File: src/rtl/rs232_rx_if.sv
// -----------------------------------------------------------------------------
// rs232_rx_if
// Holding-register side of the RS232 receiver: received byte, its valid/ack
// handshake and the one-cycle error strobes.
//
// Signals:
//   data_out    received byte, stable while data_valid is high
//   data_valid  level, a byte is waiting in the holding register
//   data_ack    consumer pulse, clears data_valid
//   frame_err   one-cycle pulse, stop bit sampled low
//   parity_err  one-cycle pulse, parity mismatch (always 0 without parity)
//   overrun     one-cycle pulse, byte completed while holding register full
//
// Modports:
//   master  receiver side (drives data and strobes, reads data_ack)
//   slave   consumer side (reads data and strobes, drives data_ack)
// -----------------------------------------------------------------------------
interface rs232_rx_if #(
    parameter int DATA_BITS = 8
);
    logic [DATA_BITS-1:0] data_out;
    logic                 data_valid;
    logic                 data_ack;
    logic                 frame_err;
    logic                 parity_err;
    logic                 overrun;

    modport master (
        output data_out,
        output data_valid,
        output frame_err,
        output parity_err,
        output overrun,
        input  data_ack
    );

    modport slave (
        input  data_out,
        input  data_valid,
        input  frame_err,
        input  parity_err,
        input  overrun,
        output data_ack
    );
endinterface

File: src/rtl/rs232_rx.sv
// -----------------------------------------------------------------------------
// rs232_rx
// Asynchronous serial receiver with 8x oversampling. Recovers LSB-first frames
// (start, DATA_BITS data bits, optional even parity, one stop bit) from rxd,
// using the 8x-baud strobe rx_en, and hands bytes to a valid/ack holding
// register with framing, parity and overrun error strobes.
//
// Optional feature: define RS232_RX_PARITY_EN to receive one even-parity bit
// between the last data bit and the stop bit. Without it the frame is 8N1
// and parity_err is tied low.
//
// Ports:
//   clk    in   receiver clock
//   reset  in   synchronous, active-low reset
//   rx_en  in   8x-baud sample strobe, one clk cycle wide
//   rxd    in   serial input, idle high, asynchronous to clk
//   busy   out  high whenever the receiver is not idle
//   bus    rs232_rx_if.master  holding register and error strobes
// -----------------------------------------------------------------------------
module rs232_rx #(
    parameter int DATA_BITS = 8
) (
    input  logic       clk,
    input  logic       reset,
    input  logic       rx_en,
    input  logic       rxd,
    output logic       busy,
    rs232_rx_if.master bus
);
    typedef enum logic [2:0] {
        S_IDLE,
        S_START,
        S_DATA,
        S_PARITY,
        S_STOP,
        S_BREAK
    } state_t;

    localparam logic [2:0] LAST_IDX = 3'(DATA_BITS - 1);

    state_t               state_q, state_d;
    logic [2:0]           cnt_q, cnt_d;
    logic [2:0]           idx_q, idx_d;
    logic [DATA_BITS-1:0] shift_q, shift_d;
    logic                 sync1_q, sync2_q;
    logic                 rxd_s;
    logic                 stop_hit;
    logic                 frame_good;
    logic                 frame_bad;
    logic                 par_ok;
    logic [DATA_BITS-1:0] data_q, data_d;
    logic                 valid_q, valid_d;
    logic                 ferr_q;
    logic                 ovr_q, ovr_d;

`ifdef RS232_RX_PARITY_EN
    logic par_q, par_d;
    logic perr_q;
    logic par_bad;

    // Even parity: data bits plus parity bit carry an even number of ones.
    function automatic logic even_parity_ok(input logic [DATA_BITS-1:0] d,
                                            input logic p);
        return ~(^{d, p});
    endfunction
`endif

    // Two-flop synchronizer; both flops come out of reset at the idle level
    // so no false start bit is seen after reset.
    always_ff @(posedge clk) begin
        if (!reset) begin
            sync1_q <= 1'b1;
            sync2_q <= 1'b1;
        end else begin
            sync1_q <= rxd;
            sync2_q <= sync1_q;
        end
    end

    assign rxd_s = sync2_q;

    always_ff @(posedge clk) begin
        if (!reset) begin
            state_q <= S_IDLE;
            cnt_q   <= '0;
            idx_q   <= '0;
            shift_q <= '0;
`ifdef RS232_RX_PARITY_EN
            par_q   <= 1'b0;
`endif
        end else begin
            state_q <= state_d;
            cnt_q   <= cnt_d;
            idx_q   <= idx_d;
            shift_q <= shift_d;
`ifdef RS232_RX_PARITY_EN
            par_q   <= par_d;
`endif
        end
    end

    // Start bit is checked on the 4th strobe after detection (its centre);
    // every later bit is sampled when cnt wraps 7->0, i.e. 8 strobes later.
    always_comb begin
        state_d  = state_q;
        cnt_d    = cnt_q;
        idx_d    = idx_q;
        shift_d  = shift_q;
        stop_hit = 1'b0;
`ifdef RS232_RX_PARITY_EN
        par_d    = par_q;
`endif
        case (state_q)
            S_IDLE: begin
                if (rx_en && !rxd_s) begin
                    state_d = S_START;
                    cnt_d   = '0;
                end
            end
            S_START: begin
                if (rx_en) begin
                    cnt_d = cnt_q + 3'd1;
                    if (cnt_q == 3'd3) begin
                        if (rxd_s) begin
                            // Line went back high: a glitch, not a start bit.
                            state_d = S_IDLE;
                        end else begin
                            state_d = S_DATA;
                            cnt_d   = '0;
                            idx_d   = '0;
                        end
                    end
                end
            end
            S_DATA: begin
                if (rx_en) begin
                    cnt_d = cnt_q + 3'd1;
                    if (cnt_q == 3'd7) begin
                        // LSB arrives first, so shift in from the top.
                        shift_d = {rxd_s, shift_q[DATA_BITS-1:1]};
                        if (idx_q == LAST_IDX) begin
`ifdef RS232_RX_PARITY_EN
                            state_d = S_PARITY;
`else
                            state_d = S_STOP;
`endif
                        end else begin
                            idx_d = idx_q + 3'd1;
                        end
                    end
                end
            end
            S_PARITY: begin
`ifdef RS232_RX_PARITY_EN
                if (rx_en) begin
                    cnt_d = cnt_q + 3'd1;
                    if (cnt_q == 3'd7) begin
                        par_d   = rxd_s;
                        state_d = S_STOP;
                    end
                end
`else
                state_d = S_IDLE;
`endif
            end
            S_STOP: begin
                if (rx_en) begin
                    cnt_d = cnt_q + 3'd1;
                    if (cnt_q == 3'd7) begin
                        stop_hit = 1'b1;
                        // A low stop bit means a break or a lost frame; wait
                        // for the line to return high before hunting again.
                        state_d  = rxd_s ? S_IDLE : S_BREAK;
                    end
                end
            end
            S_BREAK: begin
                if (rx_en && rxd_s) begin
                    state_d = S_IDLE;
                end
            end
            default: state_d = S_IDLE;
        endcase
    end

`ifdef RS232_RX_PARITY_EN
    assign par_ok  = even_parity_ok(shift_q, par_q);
    assign par_bad = stop_hit & rxd_s & ~par_ok;
`else
    assign par_ok  = 1'b1;
`endif

    assign frame_good = stop_hit & rxd_s & par_ok;
    assign frame_bad  = stop_hit & ~rxd_s;

    // Holding register: an ack in the delivery cycle frees the slot for the
    // new byte; otherwise a full register drops the new byte as overrun.
    always_comb begin
        data_d  = data_q;
        valid_d = valid_q;
        ovr_d   = 1'b0;
        if (frame_good) begin
            if (!valid_q || bus.data_ack) begin
                data_d  = shift_q;
                valid_d = 1'b1;
            end else begin
                ovr_d = 1'b1;
            end
        end else if (bus.data_ack) begin
            valid_d = 1'b0;
        end
    end

    always_ff @(posedge clk) begin
        if (!reset) begin
            data_q  <= '0;
            valid_q <= 1'b0;
            ferr_q  <= 1'b0;
            ovr_q   <= 1'b0;
`ifdef RS232_RX_PARITY_EN
            perr_q  <= 1'b0;
`endif
        end else begin
            data_q  <= data_d;
            valid_q <= valid_d;
            ferr_q  <= frame_bad;
            ovr_q   <= ovr_d;
`ifdef RS232_RX_PARITY_EN
            perr_q  <= par_bad;
`endif
        end
    end

    assign bus.data_out   = data_q;
    assign bus.data_valid = valid_q;
    assign bus.frame_err  = ferr_q;
    assign bus.overrun    = ovr_q;
`ifdef RS232_RX_PARITY_EN
    assign bus.parity_err = perr_q;
`else
    assign bus.parity_err = 1'b0;
`endif
    assign busy = (state_q != S_IDLE);

endmodule

File: src/flat_wrapper.sv
// flat-port wrapper written by rule: the top's interface ports become plain ports
module rs232_rx_flat 
#(
    parameter int DATA_BITS = 8
)
  (clk, reset, rx_en, rxd, busy, bus_data_out, bus_data_valid, bus_frame_err, bus_parity_err, bus_overrun, bus_data_ack);
  rs232_rx_if #(.DATA_BITS(DATA_BITS)) bus_i ();
  input  logic clk;
  input  logic reset;
  input  logic rx_en;
  input  logic rxd;
  output logic busy;
  output wire logic [$bits(bus_i.data_out)-1:0] bus_data_out;
  output wire logic [$bits(bus_i.data_valid)-1:0] bus_data_valid;
  output wire logic [$bits(bus_i.frame_err)-1:0] bus_frame_err;
  output wire logic [$bits(bus_i.parity_err)-1:0] bus_parity_err;
  output wire logic [$bits(bus_i.overrun)-1:0] bus_overrun;
  input wire logic [$bits(bus_i.data_ack)-1:0] bus_data_ack;
  assign bus_data_out = bus_i.data_out;
  assign bus_data_valid = bus_i.data_valid;
  assign bus_frame_err = bus_i.frame_err;
  assign bus_parity_err = bus_i.parity_err;
  assign bus_overrun = bus_i.overrun;
  assign bus_i.data_ack = bus_data_ack;
  rs232_rx #(.DATA_BITS(DATA_BITS)) u_core (.clk(clk), .reset(reset), .rx_en(rx_en), .rxd(rxd), .busy(busy), .bus(bus_i));
endmodule
File: config.mk
export PLATFORM = ihp-sg13g2
export DESIGN_NAME = rs232_rx_flat
export DESIGN_NICKNAME = d
export VERILOG_FILES = /design/src/rtl/rs232_rx_if.sv /design/src/rtl/rs232_rx.sv /design/src/flat_wrapper.sv
export SDC_FILE = /design/constraint.sdc
export NUM_CORES = 1
export LEC_CHECK = 0
export BUFFER_PORTS_ARGS = -buffer_cell sg13g2_buf_4
export CORE_ASPECT_RATIO = 1.5
export CORE_MARGIN = 35
export CORE_UTILIZATION = 43
export CTS_CLUSTER_SIZE = 8
export DETAILED_ROUTE_END_ITERATION = 8
export MAX_ROUTING_LAYER = Metal4
export PLACE_DENSITY = 0.65
export SLEW_MARGIN = 10
export SYNTH_ARGS = -nofsm -noshare
export SYNTH_HDL_FRONTEND = slang
export SYNTH_SLANG_ARGS = --single-unit
File: constraint.sdc
create_clock -name clk -period 1.7 [get_ports clk]
set_input_delay 0.425 -clock clk [delete_from_list [all_inputs] [get_ports clk]]
set_output_delay 0.425 -clock clk [all_outputs]
set_load 0.01 [all_outputs]
Word level (Yosys, flattened, before mapping). Cells that the tools add are included.

Register bits: 30. Bits in latches: 0. RAM bits: 0. Memory bits (read-only): 0. Input port bits: 5. Output and inout port bits: 13. Word-level logic and storage cells: 85. Memories kept: 0.

$add $sub $neg: 2. Multipliers: 0. Div/mod/pow operators: 0. Order comparisons: 0. Equal/unequal tests: 20. Shift operators: 0. Muxes and demuxes: 32. Bitwise logic cells: 3. Reduce and logical (&&, ||, !) cells: 18.

Operators with widths (count): $mux W3 (21); $pmux W3 S5 (1); $ne A2 B1 Y1 const B (7); $eq A3 B3 Y1 const B (4); $ne A2 B2 Y1 const B (6); $pmux W3 S3 (1); $reduce_and A9 Y1 (1); $mux W1 (7); $reduce_and A7 Y1 (1); $add A3 B1 Y3 const B (2); $eq A3 B2 Y1 const B (2); $pmux W3 S2 (1); $reduce_and A2 Y1 (3); $reduce_bool A3 Y1 (2); $reduce_and A4 Y1 (1); $reduce_bool A2 Y1 (2); $eq A3 B1 Y1 const B (1); $logic_not A3 Y1 (1); $reduce_and A3 Y1 (1); $and A1 B1 Y1 (2); $logic_and A1 B1 Y1 (2); $logic_not A1 Y1 (2); $mux W2 (1); $reduce_or A2 Y1 (1); 2 further kinds (2).

Longest topological paths before layout. Gate-level depths: netlist (run 1).

Depth after elaboration: 7. Mapped depth: 7. Mapped depth without buffers: 5.

Least setup slack after synthesis (run 1). Ideal clock, no wire load.

Path type: input-to-reg. From: in rx_en. To: reg u_core.data_q[0], in the netlist u_core.bus.data_out[0]. Setup time: 0.126 ns. Arrival: 1.138 ns. Data required time: 1.574 ns. Path slack: 0.436 ns. Stages: 6. Buffers on the path: 1. Cell sequence: and4_1 -> nand4_1 -> nor2b_2 -> buf_8 -> nand2b_1 -> a21oi_1.

Longest elaborated chain between the ends: 4.

RTL lines: start: declaration (line flat_wrapper.sv:10) `input logic rx_en;`; $mux W1 (line rs232_rx.sv:167) `if (rx_en) begin`; $mux W1 (line rs232_rx.sv:113) `case (state_q)`; $and A1 B1 Y1 (line rs232_rx.sv:193) `assign frame_good = stop_hit & rxd_s & par_ok;`; $reduce_and A2 Y1 (no line); end signal: assignment (line rs232_rx.sv:224) `data_q <= data_d;`; end: declaration (line rs232_rx.sv:51) `logic [DATA_BITS-1:0] data_q, data_d;`.

No other way between the ends. A chain may end at the register's enable or synchronous reset.

Worst setup path after layout (run 1).
From: reg u_core.state_q[1]. To: out busy.

Longest elaborated chain between the ends: 1.

RTL lines: start: declaration (line rs232_rx.sv:41) `state_t state_q, state_d;`; start signal: assignment (line rs232_rx.sv:92) `state_q <= state_d;`; $reduce_bool A3 Y1 (line rs232_rx.sv:243) `assign busy = (state_q != S_IDLE);`; end: declaration (line flat_wrapper.sv:12) `output logic busy;`.

No other way between the ends.

==> impl_summary.md, run 1 <==
Outcome
The flow ran to the end, and the final reports show no timing, DRC or antenna violations.

Floorplanning
The die covers 22950 um2. The width of the chip is 135.9 um. The starting density of the core is 0.4508. In this run the core area contains 25 standard-cell rows. During tapcell insertion the tool placed 0 well taps. The chip height is 168.9 um. The I/O pin count is 18.

The area of the placeable core is 6214 um2.

Cells and area
After routing the design area is 3315 um2. The area of the multi-input gates is 1150 um2. The number of nets in the finished design is 221. The fraction of final layout cells sized beyond drive strength 1 is 0.1250. The area growth from synthesis to layout is 18.33%. The layout filler cell count is 356. The area taken by flip-flops and latches is 1470 um2. 0 antenna diodes ended up in the layout. Once layout is complete, the utilization of the core stands at 0.5334.

Job
Across the run, the number of max-cap violations was 0.

STA
Clock skew on the completed layout was measured at 0.003121 ns. In the finished design, the share of the clock period the worst path needs comes to 0.7943. The final worst setup slack is 0.3497 ns.

Setup total negative slack on the finished layout was measured at 0 ns. The max-fanout violation count is 0. The final hold violation count is 0. The minimum clock period after layout is 1.350 ns.

Setup repair after global routing left no endpoint under its margin. The highest clock rate is 740.6 MHz. The number of pins exceeding their max-slew limit in the final report came to 0. At the pin with the least slew margin, the transition time is 0.2353 ns.

Setup violations remaining at the end of the flow were counted as 0. The relative slew slack is 0.9061.

Drt
The routed wire length is 4631 um. The routed length per placed instance is 21.44 um. Once detail routing completed, the nets flagged for antenna violations numbered 0. The number of detailed-route iterations in the first pass is 4. The detailed router finished its first iteration with 71 violations. The via count is 1171.

In the routed design, unresolved DRC markers number 0. The mean number of vias per cell is 5.421.

Clock network
The H-tree was split into 3 levels. The clock latency on the worst-skew pair is 0.22 ns. In this run, post-CTS hold repair placed 0 buffers.

The maximum number of buffers from clock root to sink is 2. The clock-pin slew on the worst setup and hold paths is 0.04 ns. In this run the clock root is driven by a sg13g2_buf_4. The clock drives 30 sinks. The clock buffer count from CTS is 9.

The setup fix buffers added after clock tree synthesis is 0. In this run, post-CTS repair resized a total of 0 instances. The clock tree from TritonCTS is built.

Power and ir drop
The worst voltage drop across the vdd grid is 4.559 mV. The overall power is 1527 uW. Of the total power, registers draw 0.656.

For this design the total switching power over the nets is 277.6 uW. Of the total power, the clock network draws 0.237. For this design the ratio of total power to cell area is 460.7 nW/um2. The switching part of the total is 0.1818. For this design the static power due to leakage is 0.1951 uW. The internal portion of the total power is 1249 uW.

The share of total power dissipated in combinational logic is 0.107.

Place
The count of input and output buffers is 16. The global placer's final weighted congestion is 0.5766. Timing analysis after detailed placement gives a worst setup slack of 0.2276 ns. The post-detailed-placement cell area is 3173 um2.

Summed over all nets, the half-perimeter wirelength after detailed placement is 3655 um.

Critical path
The cell type group with the largest total delay on the critical path is buffers and inverters. The critical path in this run is classified as reg2out. For this run, the slowest stage of the critical path takes 0.24 ns.

The critical path goes through buf_1 -> nor3_1 -> inv_1 -> buf_4. At the worst endpoint, the required time is 1.27 ns. Of all nets on the critical path, the largest fanout is 8. The number of buffer and inverter stages on the critical path is 3. The worst setup path is captured at an output port.

STA classifies the critical path startpoint as a flop. On the critical path, the stage with the largest delay is an instance of sg13g2_dfrbpq_1. The arrival time of data at the critical path endpoint is 0.93 ns.

GRT
For this run, global-route usage on Metal3 was measured as 0.04233. The global-route layer with the greatest usage is Metal2. The number of antenna violations at the first check in global routing is 0.

Summed over all layers, the global routing overflow is 0. The number of global-route vias before repair is 1232. For this run, global-route usage on Metal4 was measured as 0. The overall routing resource usage is 0.04229. The Metal2 usage is 0.08454.

Entering global routing, the biggest net connects 9 pins. The wire length of the first global-routing pass is 7653 um.

Hold path
The class of the tightest hold or removal check is reg2reg.

Synthesis
The synthesized netlist occupies a cell area of 2801 um2. After synthesis, the cell types taking the most area are sg13g2_dfrbpq_1 (52%), sg13g2_mux2_1 (6.5%), sg13g2_a21oi_1 (5.5%). The sequential element share of the synthesized area is 0.5246. Among all flip-flop cells after synthesis, the most frequent one is sg13g2_dfrbpq_1.

In the post-synthesis netlist, the cell with the most instances is sg13g2_dfrbpq_1. The count of yosys warnings during synthesis is 1. The post-synthesis cell type count is 30. In this run the mean area of a mapped cell was 17.62 um2. In this run, synthesis produced a sequential element count of 30. The share of synthesized area in the top cell type comes to 0.5246. By count the netlist is led by sg13g2_dfrbpq_1 (30), sg13g2_a21oi_1 (17), sg13g2_nand2_1 (15), sg13g2_nand2b_1 (15), sg13g2_and2_1 (11). The cell count after synthesis came out at 159.

sg13g2_dfrbpq_1 takes more of the synthesized area than any other cell.
[through the flow]
step,std cells,hold slack [ns]
finish,216,0.2662
global route,216,0.2840
CTS,216,0.2691
detailed placement,205,0.2587
global placement,205,0.2549
floorplan,188,0.2526
[final cells by class]
type | instances | area share
clock inverters | 2 | 0.003284
repair buffers | 27 | 0.09414
clock buffers | 9 | 0.03941
tie cells | 31 | 0.06787
multi-input cells | 114 | 0.3470
flip-flops and latches | 30 | 0.4433
inverters | 3 | 0.004926
[worst paths after layout]
| path | start | endpoint | slack, ns | cells after the start |
|---|---|---|---|---|
| worst max-delay path | u_core.state_q[1] | busy | 0.35 | 4 |
| worst min-delay path | u_core.sync1_q | u_core.rxd_s | 0.27 | 1 |
| worst max register to register | u_core.state_q[1] | u_core.idx_q[1] | 0.39 | 6 |
| worst min register to register | u_core.sync1_q | u_core.rxd_s | 0.27 | 1 |
[worst register-to-register path, stage delays in order, from the launching register on]
cell and delay (ns):
sg13g2_dfrbpq_1 0.24, sg13g2_buf_1 0.14, sg13g2_nor3_1 0.16, sg13g2_nand3b_1 0.20, sg13g2_a21oi_1 0.19, sg13g2_nand4_1 0.16, sg13g2_a21oi_1 0.10
[placed cells by master, fill, tap and decap left out, types with 2 or more instances in the layout]
master and count:
sg13g2_dfrbpq_1 30, sg13g2_tiehi 30, sg13g2_buf_4 25, sg13g2_a21oi_1 17
sg13g2_nand2b_1 15, sg13g2_nand2_1 15, sg13g2_and2_1 11, sg13g2_buf_1 11
sg13g2_mux2_1 10, sg13g2_nor2_1 7, sg13g2_nor3_1 6, sg13g2_o21ai_1 6
sg13g2_inv_1 5, sg13g2_nand4_1 5, sg13g2_nand3_1 4, sg13g2_nand3b_1 3
sg13g2_nor2b_1 3, sg13g2_xnor2_1 2, sg13g2_nor4_1 2
[state kept, by name, summed over array words and instances, names as in the netlist]
| register | count |
|---|---|
| u_core.bus.overrun | 1 |
| u_core.bus.frame_err | 1 |
| u_core.idx_q | 3 |
| u_core.state_q | 3 |
| u_core.sync1_q | 1 |
| u_core.bus.data_out | 8 |
| u_core.rxd_s | 1 |
| u_core.shift_q | 8 |
| u_core.bus.data_valid | 1 |
| u_core.cnt_q | 3 |
[routing by layer]
metal	part of all wire	wire, um
Metal5	0	0
Metal4	0.011	51
Metal3	0.34	1589
Metal2	0.65	2990
[kinds of logic after synthesis]
| group | after synthesis | share of synthesized area |
|---|---|---|
| multiplexers | 10 | 0.06477 |
| buffers and inverters | 13 | 0.05959 |
| AO/OA/AOI/OAI | 26 | 0.08807 |
| AND/OR/NAND/NOR | 76 | 0.2474 |
| XOR/XNOR | 2 | 0.01036 |
| flip-flops | 30 | 0.5246 |
| other | 2 | 0.005181 |
[power groups by stage]
stage	Combinational (uW)	Sequential, uW	Clock (uW)
finish	164	1000	362
floorplan	138	1000	0
CTS	162	1000	377
global route	185	1000	407
detailed placement	162	1010	0
global placement	159	1010	0
Note: power is estimated with default switching activity, not from simulation.
==> run 2: changes to the inputs <==
==> constraint.sdc (replaced) <==
create_clock -name clk -period 1.3 [get_ports clk]
set_input_delay 0.325 -clock clk [delete_from_list [all_inputs] [get_ports clk]]
set_output_delay 0.325 -clock clk [all_outputs]
set_load 0.01 [all_outputs]
==> impl_summary.md, run 2 (same netlist as run 1, synthesis figures left out) <==
Outcome
Result of the run: complete, no violations (unchanged).

GRT
The wire length of the first global-routing pass is 7833 um (was 7653 um). The number of antenna violations at the first check in global routing came to 0 (unchanged). The pin count of the biggest net entering global routing came to 9 (unchanged). The overall routing resource usage is 0.04374 (was 0.04229). The number of global-route vias before repair is 1232 (unchanged).

The total overflow reported by the global router came to 0 (unchanged).

STA
The smallest clock period supported by the final layout is computed as 1.198 ns. The final worst-path cycle share is 0.9215. The final worst setup slack came to 0.1020 ns (was 0.3497 ns). The final hold violation count came to 0 (unchanged). The final hold slack is 0.2655 ns (was 0.2662 ns).

The pin slew with the least headroom to its limit came to 0.2196 ns (was 0.2353 ns). The max-fanout violation count was 0 (unchanged). The final setup skew is 0.002887 ns (was 0.003121 ns). For this run, the top clock speed supported by timing is 834.7 MHz. The count of endpoints failing setup in the final report is 0 (unchanged). The number of pins exceeding their max-slew limit in the final report is 0 (unchanged). The relative slew slack was 0.9124 (was 0.9061). RSZ-0062 raised after global routing: no (unchanged).

Floorplanning
The total number of placement rows is 25 (unchanged). The floorplan die area is 22950 um2 (unchanged). The I/O pin count is 18 (unchanged). The tapcell count was 0 (unchanged).

The chip height is 168.9 um (unchanged). The starting density of the core came to 0.4508 (unchanged). The area of the placeable core is 6214 um2 (unchanged). The width of the chip is 135.9 um (unchanged).

Critical path
The launch point of the worst reg-to-reg path is u_core.cnt_q[2] (was u_core.state_q[1]). The kind of end point of the critical path is an output port (unchanged). The sort of element at the start of the critical path is a flop (unchanged).

The worst-case reg-to-reg path depth is 6 (unchanged). The register-to-register path setup slack is 0.11 ns (was 0.39 ns). The termination of the worst setup path was busy (unchanged). The origin of the worst setup path is u_core.state_q[2] (was u_core.state_q[1]). The end of the worst register-to-register path was u_core.bus.data_out[2] (was u_core.idx_q[1]). The arrival time of data at the critical path endpoint is 0.87 ns (was 0.93 ns). The category of the most critical setup path is reg2out (unchanged).

The required time of the worst setup path is 0.98 ns (was 1.27 ns). The maximum fanout encountered on the critical timing path is 7 (was 8).

Cells and area
The final standard cell utilization of the core is 0.5428 (was 0.5334). The number of nets in the finished design is 226 (was 221). The synthesis-to-finish area growth was 20.40% (was 18.33%).

The number of antenna cells inserted is 0 (unchanged). The fraction of final layout cells sized beyond drive strength 1 is 0.1403 (was 0.1250). Most used cells in the layout excluding fill and tap cells: sg13g2_dfrbpq_1 (30), sg13g2_tiehi (30), sg13g2_buf_4 (26) (was sg13g2_dfrbpq_1 (30), sg13g2_tiehi (30), sg13g2_buf_4 (25)).

Drt
The Metal2 routed wirelength after detailed routing is 3094 um (was 2990 um). The mean number of vias per cell is 5.624 (was 5.421). The wire length on Metal4 is 133 um (was 51 um).

The routed wire length is 4898 um (was 4631 um). The via count is 1243 (was 1171). The DRC violation count after routing is 0 (unchanged). The routed length per placed instance is 22.16 um (was 21.44 um).

The post-detailed-route count of antenna-violating nets is 0 (unchanged). The number of detailed-route iterations in the first pass is 4 (unchanged). The uppermost layer routed is Metal4 (unchanged).

The Metal3 routed wirelength was 1670 um (was 1589 um). The DRC marker count from the first detailed-route iteration came to 76 (was 71).

Place
The post-placement worst setup slack is -0.003567 ns (was 0.2276 ns). The final HPWL from detailed placement came to 3831 um (was 3655 um). The global placer's final weighted congestion is 0.5764 (was 0.5766). The count of input and output buffers is 16 (unchanged).

Clock network
The clock-pin slew on the worst setup and hold paths is 0.04 ns (about the same). The clock latency on the worst-skew pair is 0.21 ns (was 0.22 ns). The clock root buffer is sg13g2_buf_4 (unchanged). The setup fix buffers added after clock tree synthesis is 0 (unchanged).

The number of levels in the clock H-tree was 3 (unchanged). The clock buffer count from CTS is 9 (unchanged). The maximum number of buffers from clock root to sink is 2 (unchanged). The number of clock sinks is 30 (unchanged). The clock tree from TritonCTS is built (unchanged).

Power and ir drop
The static power due to leakage is 0.1894 uW (was 0.1951 uW). The worst voltage drop across the vdd grid is 4.445 mV (was 4.559 mV). The ratio of total power to cell area is 594.6 nW/um2 (was 460.7 nW/um2).

Hold path
The class of the tightest hold or removal check is in2reg (was reg2reg).

Job
The max-capacitance violation count came to 0 (unchanged).
-- run 2: changes by cell type in the layout (fill, tap and decap cells not counted), sizes merged --
| cell | change |
|---|---|
| buf | +5 |
-- run 2: worst min-delay path by stage --
stage                   startpoint              to  cells past startpoint
floorplan           u_core.sync1_q    u_core.rxd_s                      1
global placement    u_core.sync1_q    u_core.rxd_s                      1
detailed placement  u_core.sync1_q    u_core.rxd_s                      1
CTS                            rxd  u_core.sync1_q                      2
global route                   rxd  u_core.sync1_q                      2
finish                         rxd  u_core.sync1_q                      2
-- run 2: layer usage --
metal,track usage,vias up
Metal4,0,0
Metal2,0.08982,549
Metal5,-,-
Metal1,-,658
Metal3,0.04186,36
-- run 2: worst max-delay path: stages, from the launching register on --
cell and delay (ns):
sg13g2_dfrbpq_1 0.22, sg13g2_buf_1 0.16, sg13g2_nor3_2 0.15, sg13g2_inv_1 0.05, sg13g2_buf_4 0.08
-- run 2: area by class of cell --
cell class / count / area, um2
repair buffers: 32 / 357.4
flip-flops and latches: 30 / 1470
inverters: 3 / 16.33
multi-input cells: 114 / 1163
clock inverters: 2 / 10.89
clock buffers: 9 / 130.6
tie cells: 31 / 225.0
fillers: 368 / 2841
-- run 2: stage by stage --
stage | instance area, um2 | power [uW] | setup TNS, ns | cells
3_5_place_dp | 3219 | 1536 | -0.003567 | 210
4_1_cts | 3360 | 2016 | 0 | 221
6_report | 3373 | 2005 | 0 | 221
5_1_grt | 3373 | 2094 | 0 | 221
2_1_floorplan | 3012 | 1492 | 0 | 188
3_3_place_gp | 3219 | 1532 | 0 | 210
-- run 2: report_power, final --
group          internal (uW)  switching [uW]  total, uW
clock network            257             218        475
registers               1280            21.7       1300
logic                   98.7             127        226
total                   1640             367       2010
-- run 2: timing repair --
action	in CTS	in global routing
gates resized for setup	0	2
hold endpoints to repair	0	0
hold buffers	0	0
endpoints found under the setup margin	0	2
==> run 3: changes to the inputs <==
==> constraint.sdc (replaced) <==
create_clock -name clk -period 1.2 [get_ports clk]
set_input_delay 0.3 -clock clk [delete_from_list [all_inputs] [get_ports clk]]
set_output_delay 0.3 -clock clk [all_outputs]
set_load 0.01 [all_outputs]
==> impl_summary.md, run 3 (same netlist as run 1, synthesis figures left out) <==
Cells and area
The number of antenna cells inserted came to 0 (unchanged). The most common library cell in the layout ignoring fill and taps is sg13g2_tiehi. The fraction of final layout cells sized beyond drive strength 1 is 0.1696 (was 0.1403).

The synthesis-to-finish area growth is 21.63% (was 20.40%). Most used cells in the layout excluding fill and tap cells: sg13g2_tiehi (30), sg13g2_dfrbpq_1 (28), sg13g2_buf_4 (26) (was sg13g2_dfrbpq_1 (30), sg13g2_tiehi (30), sg13g2_buf_4 (26)). The number of nets in the finished design is 229 (was 226).

STA
The relative slew slack is 0.8925 (was 0.9124). Based on the critical path, the design can be clocked at up to 890.7 MHz. The final hold violation count is 0 (unchanged). The final setup skew came to 0.006190 ns (was 0.002887 ns).

The count of endpoints failing setup in the final report is 0 (unchanged). The max-fanout violation count is 0 (unchanged). The pin slew with the least headroom to its limit is 0.2695 ns (was 0.2196 ns). The minimum clock period after layout is 1.123 ns. The number of pins exceeding their max-slew limit in the final report is 0 (unchanged). The sum of negative setup slack came to 0 ns (unchanged).

RSZ-0062 raised after global routing: no (unchanged). The final worst-path cycle share is 0.9356. The final worst setup slack is 0.07729 ns (was 0.1020 ns).

Power and ir drop
The worst voltage drop across the vdd grid is 4.073 mV (was 4.445 mV). The ratio of total power to cell area is 638.5 nW/um2 (was 594.6 nW/um2). The overall power is 2176 uW (was 2005 uW). The static power due to leakage is 0.1903 uW (was 0.1894 uW).

GRT
The overall routing resource usage is 0.04169 (was 0.04374). The number of antenna violations at the first check in global routing is 0 (unchanged). The wire length of the first global-routing pass is 7423 um (was 7833 um).

The total overflow reported by the global router is 0 (unchanged). The number of global-route vias before repair is 1232 (unchanged). The pin count of the biggest net entering global routing is 9 (unchanged).

Clock network
The clock tree from TritonCTS is built (unchanged). The clock buffer count from CTS is 9 (unchanged). The maximum number of buffers from clock root to sink is 2 (unchanged). The number of levels in the clock H-tree was 3 (unchanged). The clock latency on the worst-skew pair came to 0.22 ns (was 0.21 ns). The number of clock sinks is 30 (unchanged).

The clock-pin slew on the worst setup and hold paths is 0.04 ns (about the same). The clock root buffer is sg13g2_buf_4 (unchanged). The setup fix buffers added after clock tree synthesis is 0 (unchanged).

Outcome
Result of the run: complete, no violations (unchanged).

Drt
The DRC violation count after routing is 0 (unchanged). The via count is 1180 (was 1243). The post-detailed-route count of antenna-violating nets came to 0 (unchanged). The mean number of vias per cell is 5.268 (was 5.624). The DRC marker count from the first detailed-route iteration is 53 (was 76). The routed length per placed instance was 21.02 um (was 22.16 um). The number of detailed-route iterations in the first pass is 4 (unchanged).

The routed wire length was 4708 um (was 4898 um).

Critical path
The kind of end point of the critical path is an output port (unchanged). The maximum fanout encountered on the critical timing path is 7 (unchanged). The register-to-register path setup slack was 0.09 ns (was 0.11 ns).

Critical path, cell by cell: buf_2 -> nor3_2 -> inv_1 -> buf_4 (was buf_1 -> nor3_2 -> inv_1 -> buf_4). The number of buffer and inverter stages on the critical path is 3 (unchanged). The sort of element at the start of the critical path is a flop (unchanged). The arrival time of data at the critical path endpoint is 0.82 ns (was 0.87 ns). The required time of the worst setup path is 0.90 ns (was 0.98 ns).

The category of the most critical setup path is reg2out (unchanged). The cell type group with the largest total delay on the critical path is buffers and inverters (unchanged). The cell with the largest stage delay on the worst path is sg13g2_dfrbpq_2 (was sg13g2_dfrbpq_1). The largest stage delay on the critical path is 0.21 ns (was 0.22 ns).

Floorplanning
The chip height is 168.9 um (unchanged). The floorplan die area is 22950 um2 (unchanged). The area of the placeable core is 6214 um2 (unchanged). The width of the chip came to 135.9 um (unchanged).

The I/O pin count is 18 (unchanged). The total number of placement rows was 25 (unchanged). The tapcell count is 0 (unchanged).

The starting density of the core was 0.4508 (unchanged).

Job
The max-capacitance violation count is 0 (unchanged).

Hold path
The class of the tightest hold or removal check is in2reg (unchanged).

Place
The final HPWL from detailed placement is 3679 um (was 3831 um). The global placer's final weighted congestion was 0.5765 (was 0.5764). The post-placement worst setup slack is -0.002415 ns (was -0.003567 ns).

The count of input and output buffers was 16 (unchanged).
## run 3: cell count changes in the layout (fill, tap and decap cells not counted)
cell	delta
sg13g2_dfrbpq_2	+2
sg13g2_dfrbpq_1	-2
sg13g2_buf_1	-2
sg13g2_buf_2	+5
## run 3: worst register-to-register path, delay by kind of cell (launching register included)
kind | cells | stage delay (ns)
flip-flops | 1 | 0.24
AND/OR/NAND/NOR | 3 | 0.32
buffers and inverters | 1 | 0.13
AO/OA/AOI/OAI | 2 | 0.27
## run 3: worst paths after layout
path | cells past startpoint | from | endpoint
max | 4 | u_core.state_q[1] | busy
min | 2 | reset | u_core.shift_q[2]
max reg2reg | 6 | u_core.state_q[2] | u_core.state_q[2]
min reg2reg | 1 | u_core.sync1_q | u_core.rxd_s
## run 3: layout make-up
cell class / count / area [um2]
repair buffers: 35 / 388.3
clock buffers: 9 / 130.6
multi-input cells: 114 / 1163
inverters: 3 / 16.33
tie cells: 31 / 225.0
clock inverters: 2 / 10.89
flip-flops and latches: 30 / 1473
fillers: 355 / 2807
## run 3: power breakdown
part / internal (uW) / switching [uW] / total, uW
clock network: 278 / 238 / 517
registers: 1390 / 31.2 / 1420
logic: 108 / 128 / 236
## run 3: stage by stage
stage	area (um2)	hold WS (ns)	utilization	cells
final	3407	0.2446	0.5483	224
after global routing	3407	0.2275	0.5483	224
after CTS	3395	0.2423	0.5463	224
after detailed placement	3244	0.2675	0.5220	213
after global placement	3244	0.2590	0.5220	213
after floorplan	3012	0.2526	-	188
## run 3: metal layers
layer,track usage,wire length (um),vias to the layer above
Metal1,-,-,668
Metal3,0.03838,1597,14
Metal4,0,64,0
Metal2,0.08748,3045,498
Metal5,-,0,-
## run 3: repair_timing
action	in CTS	in global routing
endpoints found under the setup margin	1	4
gates resized for setup	2	5
hold buffers	0	0
cloned	0	0
hold endpoints to repair	0	0
pin swaps	0	1
